$ cat src/rtl/if_fetch_unit.sv
// if_fetch_unit: RISC-V fetch stage. Owns the PC, one outstanding imem request,
// output register plus one-entry skid buffer, redirect with in-flight discard.
// Optional feature macro: FETCH_PERF_CNT_EN (adds perf_fetched / perf_bubbles).

package cpu_pkg;
   typedef struct packed {
      logic [31:0] pc_address;
      logic [31:0] instruc;
   } if_id_data_t;
endpackage

module if_fetch_unit #(
   parameter logic [31:0] RESET_PC = 32'h0000_0000
) (
   input  logic                 clock,
   input  logic                 reset,
   output logic                 imem_req_valid,
   input  logic                 imem_req_ready,
   output logic [31:0]          imem_req_addr,
   input  logic                 imem_rsp_valid,
   input  logic [31:0]          imem_rsp_data,
   input  logic                 stall,
   input  logic                 redirect_valid,
   input  logic [31:0]          redirect_pc,
   output logic                 if_valid,
`ifdef FETCH_PERF_CNT_EN
   output logic [31:0]          perf_fetched,
   output logic [31:0]          perf_bubbles,
`endif
   output cpu_pkg::if_id_data_t data_out
);

   typedef enum logic [1:0] {BOOT, REQ, WAIT} state_e;

   state_e               state_q, state_d;
   logic [31:0]          pc_q, pc_d;
   logic [31:0]          req_pc_q, req_pc_d;
   logic                 req_valid_q, req_valid_d;
   logic                 out_valid_q, out_valid_d;
   cpu_pkg::if_id_data_t out_q, out_d;
   cpu_pkg::if_id_data_t skid_q, skid_d;
   logic                 skid_full_q, skid_full_d;
   logic                 drop_q, drop_d;

   logic                 handshake;
   logic                 rsp_in_wait;
   logic                 deliver;
   logic                 consume;
   cpu_pkg::if_id_data_t rsp_entry;

   // req_valid_q is only ever set while the FSM sits in REQ.
   assign handshake   = req_valid_q && imem_req_ready;
   assign rsp_in_wait = (state_q == WAIT) && imem_rsp_valid;
   assign deliver     = rsp_in_wait && !drop_q && !redirect_valid;
   assign consume     = out_valid_q && !stall;
   assign rsp_entry   = {req_pc_q, imem_rsp_data};

   always_comb begin
      // NOTE: every variable gets a default first so no path leaves it unassigned (no latch).
      state_d     = state_q;
      pc_d        = pc_q;
      req_pc_d    = req_pc_q;
      out_valid_d = out_valid_q;
      out_d       = out_q;
      skid_d      = skid_q;
      skid_full_d = skid_full_q;
      drop_d      = drop_q;

      case (state_q)
         BOOT: state_d = REQ;
         REQ: begin
            if (handshake) begin
               req_pc_d = pc_q;
               pc_d     = pc_q + 32'd4;
               state_d  = WAIT;
            end
         end
         WAIT: begin
            if (imem_rsp_valid) state_d = REQ;
         end
         default: state_d = BOOT;
      endcase

      if (rsp_in_wait && drop_q) drop_d = 1'b0;

      if (consume) begin
         if (skid_full_q) begin
            out_d       = skid_q;
            skid_full_d = deliver;
            if (deliver) skid_d = rsp_entry;
         end else if (deliver) begin
            out_d = rsp_entry;
         end else begin
            out_valid_d = 1'b0;
         end
      end else if (deliver) begin
         if (!out_valid_q && !skid_full_q) begin
            out_d       = rsp_entry;
            out_valid_d = 1'b1;
         end else begin
            skid_d      = rsp_entry;
            skid_full_d = 1'b1;
         end
      end

      // A response arriving alongside the redirect is consumed here, so only a
      // still-pending or just-issued request needs the drop marker.
      if (redirect_valid) begin
         pc_d        = {redirect_pc[31:2], 2'b00};
         out_valid_d = 1'b0;
         skid_full_d = 1'b0;
         if (handshake || ((state_q == WAIT) && !imem_rsp_valid)) drop_d = 1'b1;
      end

      req_valid_d = (state_d == REQ) && !skid_full_d;
   end

   always_ff @(posedge clock or negedge reset) begin
      if (!reset) begin
         // NOTE: the payload registers are reset too, because data_out must read zero out of reset.
         state_q     <= BOOT;
         pc_q        <= RESET_PC;
         req_pc_q    <= RESET_PC;
         req_valid_q <= 1'b0;
         out_valid_q <= 1'b0;
         out_q       <= '0;
         skid_q      <= '0;
         skid_full_q <= 1'b0;
         drop_q      <= 1'b0;
      end else begin
         // NOTE: non-blocking so every flop samples the pre-edge values computed above.
         state_q     <= state_d;
         pc_q        <= pc_d;
         req_pc_q    <= req_pc_d;
         req_valid_q <= req_valid_d;
         out_valid_q <= out_valid_d;
         out_q       <= out_d;
         skid_q      <= skid_d;
         skid_full_q <= skid_full_d;
         drop_q      <= drop_d;
      end
   end

   assign imem_req_valid = req_valid_q;
   assign imem_req_addr  = pc_q;
   assign if_valid       = out_valid_q;
   assign data_out       = out_q;

`ifdef FETCH_PERF_CNT_EN
   logic [31:0] fetched_q, fetched_d;
   logic [31:0] bubbles_q, bubbles_d;

   // Saturating counters, deliberately blind to redirects.
   always_comb begin
      fetched_d = fetched_q;
      bubbles_d = bubbles_q;
      if (consume && (fetched_q != '1)) fetched_d = fetched_q + 32'd1;
      if (!out_valid_q && !stall && (bubbles_q != '1)) bubbles_d = bubbles_q + 32'd1;
   end

   always_ff @(posedge clock or negedge reset) begin
      if (!reset) begin
         fetched_q <= '0;
         bubbles_q <= '0;
      end else begin
         fetched_q <= fetched_d;
         bubbles_q <= bubbles_d;
      end
   end

   assign perf_fetched = fetched_q;
   assign perf_bubbles = bubbles_q;
`endif

endmodule

$ cat config.mk
export PLATFORM = asap7
export DESIGN_NAME = if_fetch_unit
export DESIGN_NICKNAME = d
export VERILOG_FILES = /design/src/rtl/if_fetch_unit.sv
export SDC_FILE = /design/constraint.sdc
export NUM_CORES = 1
export LEC_CHECK = 0
export ABC_AREA = 0
export BUFFER_PORTS_ARGS = -buffer_cell BUFx2_ASAP7_75t_R
export CAP_MARGIN = 20
export CORE_MARGIN = 1
export CORE_UTILIZATION = 52
export CORNER = TC
export CTS_BUF_LIST = BUFx2_ASAP7_75t_R
export DETAILED_ROUTE_END_ITERATION = 10
export GPL_TIMING_DRIVEN = 0
export PLACE_DENSITY = 0.75
export SLEW_MARGIN = 40
export SYNTH_ARGS = -nofsm -noshare
export SYNTH_HDL_FRONTEND = slang
export SYNTH_SLANG_ARGS = --single-unit
export TNS_END_PERCENT = 1
$ cat constraint.sdc
# times in ps, capacitances in fF
create_clock -name clock -period 350 [get_ports clock]
set_input_delay 105 -clock clock [delete_from_list [all_inputs] [get_ports clock]]
set_output_delay 105 -clock clock [all_outputs]
set_load 5 [all_outputs]
* After elaboration in Yosys (flattened, before gate mapping)
Cells that the tools add are included. W data, S select, Z words.
Storage, ports and cells: bits in registers 198, bits of input ports 70, output and inout bits 98, word-level logic and storage cells 78
Cells by class: $add $sub $neg 1, equal/unequal tests 7, muxes and demuxes 29, reduce and logical (&&, ||, !) cells 30
Operators by type and width (number):
- $mux W64 | 9
- $mux W32 | 3
- $add A32 B3 Y32 const B | 1
- $mux W1 | 14
- $reduce_bool A2 Y1 | 5
- $logic_and A1 B1 Y1 | 9
- $logic_not A1 Y1 | 7
- $ne A3 B3 Y1 const B | 2
- $pmux W2 S3 | 1
- $reduce_and A3 Y1 | 2
- $reduce_bool A3 Y1 | 2
- $eq A2 B1 Y1 const B | 2
- $mux W2 | 2
- $ne A2 B2 Y1 const B | 2
- $reduce_and A2 Y1 | 2
- $reduce_and A4 Y1 | 1
- $eq A2 B2 Y1 const B | 1
- $logic_not A2 Y1 | 1
- $logic_or A1 B1 Y1 | 1

* Longest topological paths before layout
Gate-level depths: netlist (run 1).
depth in word-level cells 9, depth in mapped cells 7, gate-level depth less buffers 5

* Worst setup path before layout (run 1)
Ideal clock, no wire load.
path kind reg2reg, start point register pc_q[7], in the netlist imem_req_addr[7], end point register pc_q[28], in the netlist imem_req_addr[28], setup time 19.8 ps, data arrival time 310.1 ps, data required time 330.2 ps, path slack 20.1 ps, stages on the path, launching flop included 7, buffers on the path 1, clock period less this slack 329.9 ps, path through DFFASRHQNx1 -> OR4x1 -> OR5x1 -> BUFx6f -> OR5x1 -> NAND3x1 -> OA211x2
On the way: longest elaborated chain between the ends 4
Ends and longest elaborated chain:
- from (decl) | RTL line 36 | logic [31:0] pc_q, pc_d;
- from (signal assigned) | RTL line 133 | pc_q <= pc_d;
- $add A32 B3 Y32 | RTL line 74 | pc_d = pc_q + 32'd4;
- $mux W32 | RTL line 72 | if (handshake) begin
- $mux W32 | RTL line 69 | case (state_q)
- $mux W32 | RTL line 108 | if (redirect_valid) begin
Every way passes these cells. The select of a mux whose other input is x is not followed. A chain may end at the register's enable or synchronous reset.

* Worst setup path in the final report (run 1)
start point register pc_q[2], in the netlist imem_req_addr[2], end point register pc_q[28], in the netlist imem_req_addr[28]
The elaborated chain is that of the path after synthesis.

==> results of run 1 <==
==> power by group through the flow <==
stage | clock network (mW) | logic [mW] | registers, mW
final | 0.305 | 0.917 | 0.985
after global routing | 0.327 | 0.960 | 0.998
after CTS | 0.309 | 0.919 | 0.985
after detailed placement | 0 | 0.913 | 1.01
after global placement | 0 | 0.901 | 1.01
after floorplan | 0 | 0.703 | 0.990
==> layout make-up <==
type	instances	area, sq um
Fill cell	1453	91.4
Sequential cell	190	72.0
Multi-Input combinational cell	560	56.4
Timing Repair Buffer	172	13.9
Tie cell	194	8.49
Buffer	62	4.65
Inverter	102	4.61
Tap cell	118	3.44
Clock inverter	12	1.69
Clock buffer	20	1.46
==> layer usage <==
layer  share of wire (%)  wire length [um]  vias to the layer above
M1                     -                 -                     3570
M2                    38              1030                     5169
M3                    49              1340                      556
M4                    10               278                       84
M5                   2.5                69                        0
M6                     0                 0                        0
M7                     0                 0                        -
==> sequential cells by signal, indices dropped and copies added, names as in the netlist <==
signal	cells
data_out	62
drop_q	1
if_valid	1
imem_req_addr	30
imem_req_valid	1
req_pc_q	30
skid_full_q	1
skid_q	62
state_q	2
==> cells in the final DEF (no fill, tap or decap), drive strengths merged, types with 5 or more instances in the layout <==
cell and n:
OR2 8, AND2 81, OR4 15, INV 111, NAND2 66, OR3 16
AOI211 31, OAI21 10, AND3 5, OR5 9, AO22 7, NOR2 70
AO21 117, OA21 71, DFFASRHQN 190, BUF 254, XNOR2 11, AOI21 30
TIEHI 190
==> per-stage QoR <==
step | setup TNS (ps) | worst slack [ps]
floorplan | 0 | 20.1
global placement | -18143 | -106
detailed placement | -1349 | -22.2
CTS | -0.359 | -0.359
global route | -10.8 | -7.76
finish | -1.11 | -1.11
==> synthesized netlist by cell type (all sizes together) <==
cell type,n,share of area [%]
AO22,7,0.69
AO31,1,0.17
INV,102,3.2
NAND2,66,4.2
OR2,8,0.51
AND3,5,0.32
AND4,1,0.074
OR5,9,0.76
AOI211,31,3.9
NAND3,1,0.12
OAI21,10,0.85
TIELO,1,0.032
AO21,117,7.4
NOR2,70,4.5
OR3,16,1.0
BUF,62,3.3
AOI21,30,2.5
TIEHI,1,0.032
XNOR2,11,1.3
AOI221,1,0.15
DFFASRHQN,190,52
OA21,71,5.3
OR4,15,1.1
OA22,2,0.21
AO211,1,0.17
AND2,81,5.2
OA211,4,0.34
OAI22,1,0.11
NOR3,1,0.12
==> worst max path at each step <==
stage / to / from
4_1_cts: imem_req_addr[28] / imem_req_addr[8]
2_1_floorplan: imem_req_addr[28] / imem_req_addr[7]
3_3_place_gp: imem_req_addr[6] / reset
5_1_grt: imem_req_addr[28] / imem_req_addr[8]
6_report: imem_req_addr[28] / imem_req_addr[2]
3_5_place_dp: data_out[51] / imem_rsp_valid
==> logic make-up (layout without fill, tap and decap cells) <==
group | after synthesis | count (layout) | synth area share [%]
xor+xnor | 11 | 11 | 1.29
buf+inv | 164 | 368 | 6.58
other cells | 2 | 194 | 0.0636
simple gates | 273 | 273 | 17.8
flops | 190 | 190 | 52.4
compound gates | 276 | 276 | 21.9
==> what timing repair did <==
item / 4_1_cts / 5_1_grt
setup buffers: 4 / 4
resized for setup: 2 / 18
pin swaps: 1 / 0
setup endpoints to repair: 6 / 29
gates cloned: 0 / 0
==> summary.md, run 1 <==
| Metric | Value |
|---|---|
| R2r startpoint | `imem_req_addr[2]` |
| Hold buffer count at CTS | `0` |
| M3 Resource Use GR | `19.9%` |
| CP Max Fanout | `10` |
| Routed WL per cell | `1.90 um` |
| CP max stage cell | `DFFASRHQNx1` |
| Worst skew pair latency | `91 ps` |
| Utilization after layout | `64.6%` |
| Final Cell Area | `167 sq um` |
| Std-Cell Rows | `59` |
| WS Path Type | `reg2reg` |
| Max stage delay on crit path | `87 ps` |
| Clock slew at reported path FFs | `54 ps` |
| Syn. warnings | `1` |
| Most used routing layer | `M2` |
| Synthesized area | `138 sq um` |
| Initial core utilization | `53.3%` |
| DP Area | `163 sq um` |
| Hold WC Path Type | `in2reg` |
| Flop pwr share | `44.6%` |
| First-pass GRT wire length | `4.38 mm` |
| Post-DR vias/cell | `6.56` |
| RSZ-0062 raised after global routing | `yes` |
| FF+latch count, synth | `190` |
| Die Span Y | `18.3 um` |
| Clock power frac | `13.8%` |
| Switch share | `38.8%` |
| WHS Path Cells | `2` |
| Flop2flop setup slack | `-1 ps` |
| Remaining DRCs | `0` |
| Register area share after synthesis | `52.4%` |
| Post-route insts no fill | `1,430` |
| Crit path launch type | `flop` |
| Vias | `9,379` |
| Final slew viol count | `0` |
| Post-synthesis instance total | `916` |
| Crit path max-delay family | `simple AND/OR/NAND/NOR gates` |
| Num ports | `168` |
| CP Depth | `6` |
| Core area | `258 sq um` |
| Hold Path Sink | `imem_req_addr[14]` |
| M4 usage | `3.01%` |
| Worst Path Buf+Inv | `1` |
| Placed cells | `1,390` |
| Initial DRT Pass Iterations | `4` |
| Final net count | `1,369` |
| IO buf count | `161` |
| Routed wire length | `2.72 mm` |
| Synth Area per Inst | `0.150 sq um` |
| CTS tree | `done` |
| R2R Path End | `imem_req_addr[28]` |
| Hpwl dp | `2.06 mm` |
| Ratio of cells with drive above 1 in the final layout | `34.8%` |
| Worst Max-Slew Pin Slew | `98.7 ps` |
| Maxcap violations | `0` |
| Run status | `finished with violations` |
| Worst path required time | `423 ps` |
| Pin count of the biggest net entering global routing | `67` |
| ANT cells | `0` |
| Final setup margin | `-1.11 ps` |
| Combinational share of power | `41.5%` |
| Area of the die | `334 sq um` |
| Pwr per Cell Area | `13,200 mW/mm^2` |
| Cell variety after synth | `32` |
| Max frequency | `2850 MHz` |
| Clock Tree Buf Depth | `2` |
| Clock root cell | `BUFx2` |
| Hold Startpoint | `redirect_pc[14]` |
| Most used cell, CP | `OR5x1` |
| Max transition margin | `69.1%` |
| Total CTS buffers | `17` |
| Worst vdd ir | `0.00571 V` |
| Failing checks | `negative setup slack` |
| Antenna Violating Nets Remaining | `0` |
| M2 usage | `23.6%` |
| Leak | `114 nW` |
| Crit path time final | `351 ps` |
| CTS sink cnt | `190` |
| Final hold violations | `0` |
| GRT overflow | `0` |
| H-tree levels | `4` |
| Setup violations, final | `1` |
| Worst path cell trace | `OR4x1 -> OR5x1 -> BUFx6f -> OR5x1 -> NAND3x1 -> OA211x2` |
| Vias in the first global route | `8,590` |
| Final worst path period share | `100%` |
| Switching power | `0.857 mW` |
| Cells on worst reg2reg path | `6` |
| Fin Hold WS | `22.3 ps` |
| Fin Clk Skew | `11.8 ps` |
| Area growth syn-to-layout | `21.2%` |
| Die X | `18.3 um` |
| P_int | `1.35 mW` |
| Drt initial violations | `158` |
| Routability cong. | `0.552` |
| Worst Path Arrival | `424 ps` |
| CP Capture Type | `flop` |
| Final Power | `2.21 mW` |
| All-Layer GR Usage | `9.91%` |
(Power assumes the default switching activity.)
==> run 2: changes to the inputs <==
--- a/config.mk
+++ b/config.mk
@@ -6,15 +6,15 @@
 export NUM_CORES = 1
 export LEC_CHECK = 0
 export ABC_AREA = 0
-export BUFFER_PORTS_ARGS = -buffer_cell BUFx2_ASAP7_75t_R
 export CAP_MARGIN = 20
 export CORE_MARGIN = 1
-export CORE_UTILIZATION = 52
+export CORE_UTILIZATION = 50
 export CORNER = TC
 export CTS_BUF_LIST = BUFx2_ASAP7_75t_R
 export DETAILED_ROUTE_END_ITERATION = 10
+export DONT_BUFFER_PORTS = 1
 export GPL_TIMING_DRIVEN = 0
-export PLACE_DENSITY = 0.75
+export PLACE_DENSITY = 0.68
 export SLEW_MARGIN = 40
 export SYNTH_ARGS = -nofsm -noshare
 export SYNTH_HDL_FRONTEND = slang
==> run 2 against run 1 <==
The flow now finishes without violations. Clock skew fell by 0.33 ps. Via count fell by 6.5%. Clock-buffer cell count is the same. Sequential power is essentially flat. Cell count shrank 9.4%. Critical path type unchanged. Largest cell class unchanged. Largest power group unchanged. Highest routed layer unchanged.
==> summary.md, run 2 (synthesis results as in run 1) <==
| Metric | Value |
|---|---|
| Cells on worst reg2reg path | `6` |
| Worst vdd ir | `0.00675 V` |
| GRT overflow | `0` |
| Num ports | `168` |
| First-pass GRT wire length | `4.24 mm` |
| Max transition margin | `50.2%` |
| Run status | `complete, no violations` |
| CP Capture Type | `flop` |
| Switching power | `0.821 mW` |
| Max stage delay on crit path | `86 ps` |
| Area growth syn-to-layout | `13.1%` |
| Clock Tree Buf Depth | `2` |
| Combinational share of power | `37.6%` |
| Std-Cell Rows | `61` |
| Final Power | `2.07 mW` |
| Worst path required time | `426 ps` |
| Worst skew pair latency | `92 ps` |
| Die X | `18.6 um` |
| WS Path Type | `reg2reg` |
| Final worst path period share | `99.9%` |
| Flop pwr share | `47.6%` |
| Area of the die | `345 sq um` |
| CTS tree | `done` |
| Most frequent cells in the layout | `DFFASRHQNx1 (190), TIEHIx1 (190), AO21x1 (117)` |
| Fin Clk Skew | `11.5 ps` |
| Hold WC Path Type | `in2reg` |
| RSZ-0062 raised after global routing | `yes` |
| Hpwl dp | `1.99 mm` |
| H-tree levels | `4` |
| Max frequency | `2860 MHz` |
| P_int | `1.25 mW` |
| Setup violations, final | `0` |
| Most used cell, CP | `OR5x1` |
| WHS Path Cells | `1` |
| Total CTS buffers | `17` |
| Final hold violations | `0` |
| Clock root cell | `BUFx2` |
| Drt initial violations | `135` |
| Leak | `103 nW` |
| Crit path max-delay family | `simple AND/OR/NAND/NOR gates` |
| CP Max Fanout | `10` |
| Worst Max-Slew Pin Slew | `159 ps` |
| Maxcap violations | `0` |
| Post-DR vias/cell | `6.76` |
| Routed WL per cell | `2.10 um` |
| Routed wire length | `2.72 mm` |
| Setup TNS | `0 ps` |
| Pin count of the biggest net entering global routing | `165` |
| Multi-input gate area | `56.4 sq um` |
| Crit path launch type | `flop` |
| Die Span Y | `18.6 um` |
| Clock power frac | `14.7%` |
| Reg area | `72.0 sq um` |
| Vias | `8,766` |
| Core area | `272 sq um` |
| Routability cong. | `0.551` |
| CTS sink cnt | `190` |
| Antenna Violating Nets Remaining | `0` |
| Switch share | `39.7%` |
| CP max stage cell | `DFFASRHQNx1` |
| Initial DRT Pass Iterations | `4` |
| Remaining DRCs | `0` |
| Filler Cell Count | `1,504` |
| ANT cells | `0` |
| Vias in the first global route | `8,111` |
| Clock slew at reported path FFs | `53 ps` |
| Crit path time final | `350 ps` |
| Worst Path Arrival | `426 ps` |
| Pwr per Cell Area | `13,300 mW/mm^2` |
| All-Layer GR Usage | `9.64%` |
| IO buf count | `0` |
| Final slew viol count | `0` |
| Ratio of cells with drive above 1 in the final layout | `26.5%` |
| Worst Path Buf+Inv | `1` |
| Worst path cell trace | `OR4x1 -> OR5x1 -> BUFx6f -> OR5x1 -> NAND3x1 -> OA211x2` |
| CP Depth | `6` |
| Final net count | `1,231` |
| Initial core utilization | `50.5%` |
run 2: changes by cell type in the layout (fill, tap and decap cells not counted), sizes merged:
| cell | before | now |
|---|---|---|
| BUF | 254 | 116 |
| INV | 111 | 114 |
| CKINVDC | 3 | 0 |
run 2: worst paths after layout:
kind                             startpoint           endpoint  slack, ps
max                        imem_req_addr[2]  imem_req_addr[28]        0.3
min                        imem_rsp_data[9]          skid_q[9]         12
max reg2reg                imem_req_addr[2]  imem_req_addr[28]        0.3
min reg2reg                      skid_q[34]         skid_q[34]         57
max in group asynchronous             reset  imem_req_addr[11]        179
min in group asynchronous             reset        data_out[1]         24
run 2: timing repair:
action,4_1_cts,5_1_grt
endpoints found under the setup margin,29,54
hold endpoints to repair,164,42
pin swaps,0,2
setup buffers,1,4
hold buffers,2,25
run 2: per-layer routing:
layer	GRT usage, %	wire (um)
M2	21.4	991
M3	19.7	1340
M4	4.11	308
M5	2.27	85
M6	0	0
M7	0	0
run 2: layout make-up:
cell class	count	share of cell area [%]
Buffer	62	2.97
Clock buffer	20	0.937
Clock inverter	12	0.703
Inverter	102	2.90
Multi-Input combinational cell	560	36.3
Sequential cell	190	46.3
Tap cell	122	2.29
Tie cell	194	5.46
Timing Repair Buffer	34	2.19
run 2: power by group through the flow:
stage          combinational [mW]  sequential (mW)  clock [mW]
2_1_floorplan               0.703            0.990           0
3_3_place_gp                0.751             1.01           0
3_5_place_dp                0.755             1.01           0
4_1_cts                     0.772            0.986       0.310
5_1_grt                     0.818            0.998       0.327
6_report                    0.778            0.985       0.304
run 2: through the flow:
stage / instance area [sq um] / utilization [%] / std cells / setup WS, ps / hold WS [ps]
2_1_floorplan: 146 / - / 1108 / 20.1 / 58.3
3_3_place_gp: 150 / 54.9 / 1230 / -2.30 / 59.5
3_5_place_dp: 150 / 54.9 / 1230 / -6.11 / 60.1
4_1_cts: 152 / 56.0 / 1265 / -5.27 / 0.216
5_1_grt: 156 / 57.2 / 1296 / -5.71 / 0.197
6_report: 156 / 57.2 / 1296 / 0.314 / 11.9
run 2: worst register-to-register path, stage by stage, from the launching register on:
cell and delay, ps:
DFFASRHQNx1 86, OR4x1 50, OR5x1 63, BUFx6f 32, OR5x1 54, NAND3x1 21, OA211x2 28
==> run 3: changes to the inputs <==
--- a/config.mk
+++ b/config.mk
@@ -7,14 +7,16 @@
 export LEC_CHECK = 0
 export ABC_AREA = 0
 export CAP_MARGIN = 20
+export CELL_PAD_IN_SITES_DETAIL_PLACEMENT = 1
+export CELL_PAD_IN_SITES_GLOBAL_PLACEMENT = 2
 export CORE_MARGIN = 1
-export CORE_UTILIZATION = 50
+export CORE_UTILIZATION = 44
 export CORNER = TC
 export CTS_BUF_LIST = BUFx2_ASAP7_75t_R
 export DETAILED_ROUTE_END_ITERATION = 10
 export DONT_BUFFER_PORTS = 1
 export GPL_TIMING_DRIVEN = 0
-export PLACE_DENSITY = 0.68
+export PLACE_DENSITY_LB_ADDON = 0.1
 export SLEW_MARGIN = 40
 export SYNTH_ARGS = -nofsm -noshare
 export SYNTH_HDL_FRONTEND = slang
==> run 3 against run 2 <==
The flow now finishes with violations (negative setup slack). Worst hold slack improved by 1.4 ps. Setup slack got worse by 2.4 ps. Register-to-register slack got worse by 2 ps. Flip-flop and latch count did not move. Total power fell by 0.35%. Clock power fell by 5%. Sequential share of layout area fell by 0.38 points. Maximum frequency fell by 0.69%. First-iteration DRC count rose by 13%. Clock skew fell by 2.4 ps. Final area rose by 0.83%. Critical path depth did not move. Largest cell class unchanged.
==> summary.md, run 3 (synthesis results as in run 1) <==
| Metric | Value |
|---|---|
| Crit path launch type | `flop` |
| Flop2flop setup slack | `-2 ps` |
| All-Layer GR Usage | `9.24%` |
| Hold WC Path Type | `in2reg` |
| Final worst path period share | `101%` |
| Worst skew pair latency | `90 ps` |
| CP Max Fanout | `10` |
| Clock slew at reported path FFs | `46 ps` |
| Failing checks | `negative setup slack` |
| Most frequent cells in the layout | `DFFASRHQNx1 (190), TIEHIx1 (190), BUFx2 (126)` |
| Setup violations, final | `1` |
| Final setup margin | `-2.11 ps` |
| Place WS | `-5.10 ps` |
| Initial core utilization | `44.5%` |
| Pin count of the biggest net entering global routing | `191` |
| Crit path time final | `352 ps` |
| Routed WL per cell | `2.23 um` |
| Clock root cell | `BUFx2` |
| RSZ-0062 raised after global routing | `yes` |
| First-pass GRT wire length | `4.52 mm` |
| Max frequency | `2840 MHz` |
| Ratio of cells with drive above 1 in the final layout | `27.6%` |
| Final net count | `1,249` |
| Routed wire length | `2.95 mm` |
| Filler Cell Count | `2,089` |
| Combinational share of power | `38.2%` |
| Clock Tree Buf Depth | `2` |
| Post-DR vias/cell | `6.73` |
| Post-route insts no fill | `1,322` |
| Hpwl dp | `2.15 mm` |
| CP Capture Type | `flop` |
| Remaining DRCs | `0` |
| Fin Hold WS | `13.3 ps` |
| Setup TNS | `-2.11 ps` |
| Fin Clk Skew | `9.02 ps` |
| Switch share | `39.6%` |
| Run status | `finished with violations` |
| WS Path Type | `reg2reg` |
| Num ports | `168` |
| Area growth syn-to-layout | `14.0%` |
| Placed cells | `1,238` |
| Worst vdd ir | `0.00263 V` |
| Final Cell Area | `157 sq um` |
| Switching power | `0.816 mW` |
| H-tree levels | `4` |
| Worst Max-Slew Pin Slew | `113 ps` |
| Vias | `8,893` |
| ANT cells | `0` |
| Die Span Y | `19.7 um` |
| Maxcap violations | `0` |
| Std-Cell Rows | `65` |
| Pwr per Cell Area | `13,100 mW/mm^2` |
| Worst path required time | `421 ps` |
| Core area | `309 sq um` |
| Drt initial violations | `152` |
| DP Area | `150 sq um` |
| Final hold violations | `0` |
| Area of the die | `387 sq um` |
| Worst Path Arrival | `423 ps` |
| Die X | `19.7 um` |
| Leak | `104 nW` |
| Routability cong. | `0.534` |
| Total CTS buffers | `17` |
| P_int | `1.24 mW` |
| Initial DRT Pass Iterations | `4` |
| Vias in the first global route | `8,320` |
| Clock power frac | `14.1%` |
| CTS tree | `done` |
| Antenna Violating Nets Remaining | `0` |
| IO buf count | `0` |
| Final slew viol count | `0` |
| GRT overflow | `0` |
| Max transition margin | `64.8%` |
| Flop pwr share | `47.7%` |
| CTS sink cnt | `190` |
[run 3: cell count changes in the layout (fill, tap and decap cells not counted)]
cell,before,now
BUFx3,7,4
INVx4,4,3
INVx2,4,8
INVx3,1,3
INVx6,0,1
BUFx2,105,126
INVx5,6,0
[run 3: layer usage]
| layer | share of wire, % | global-route usage [%] | routed length [um] |
|---|---|---|---|
| M5 | 3.4 | 2.74 | 99 |
| M7 | 0 | 0 | 0 |
| M4 | 9.0 | 3.99 | 267 |
| M6 | 0 | 0 | 0 |
| M2 | 39 | 19.8 | 1140 |
| M3 | 49 | 18.9 | 1450 |
[run 3: power groups by stage]
stage	sequential (mW)	combinational [mW]	clock, mW
detailed placement	1.01	0.763	0
global route	0.997	0.827	0.316
CTS	0.986	0.781	0.301
floorplan	0.990	0.703	0
finish	0.983	0.787	0.290
global placement	1.01	0.758	0
[run 3: layout make-up]
| class | instances | area, sq um | share of cell area (%) |
|---|---|---|---|
| buffer | 62 | 4.59 | 2.93 |
| clock buffer | 20 | 1.46 | 0.930 |
| clock inverter | 12 | 0.889 | 0.567 |
| inverter | 102 | 4.51 | 2.87 |
| multi-input combinational | 560 | 56.4 | 36.0 |
| sequential | 190 | 72.0 | 45.9 |
| tap | 130 | 3.79 | 2.42 |
| tie | 194 | 8.49 | 5.41 |
| timing repair buffer | 52 | 4.71 | 3.00 |
[run 3: what timing repair did]
action                                  CTS  global route
endpoints found under the setup margin   30            61
setup buffers                             3             1
hold buffers                              1            45
endpoints found under the hold margin   190            52
cloned                                    0             0
pin swaps                                 2             0
[run 3: worst max-delay path, stage by stage (launching register included)]
cell	delay [ps]
DFFASRHQNx1	84
OR4x1	49
OR5x1	65
BUFx6f	31
OR5x1	52
NAND3x1	21
OA211x2	28
[run 3: through the flow]
| step | power (mW) | util [%] |
|---|---|---|
| after floorplan | 1.69 | - |
| after global placement | 1.77 | 48.5 |
| after detailed placement | 1.77 | 48.5 |
| after CTS | 2.07 | 49.4 |
| after global routing | 2.14 | 50.8 |
| final | 2.06 | 50.8 |
[run 3: path summary, 6_finish.rpt]
| path | from | endpoint | cells after the start |
|---|---|---|---|
| min in group asynchronous | reset | data_out[0] | 2 |
| min | imem_rsp_data[7] | skid_q[7] | 1 |
| max reg2reg | imem_req_addr[2] | imem_req_addr[28] | 6 |
| max | imem_req_addr[2] | imem_req_addr[28] | 6 |
| min reg2reg | skid_q[37] | skid_q[37] | 1 |
| max in group asynchronous | reset | req_pc_q[11] | 3 |
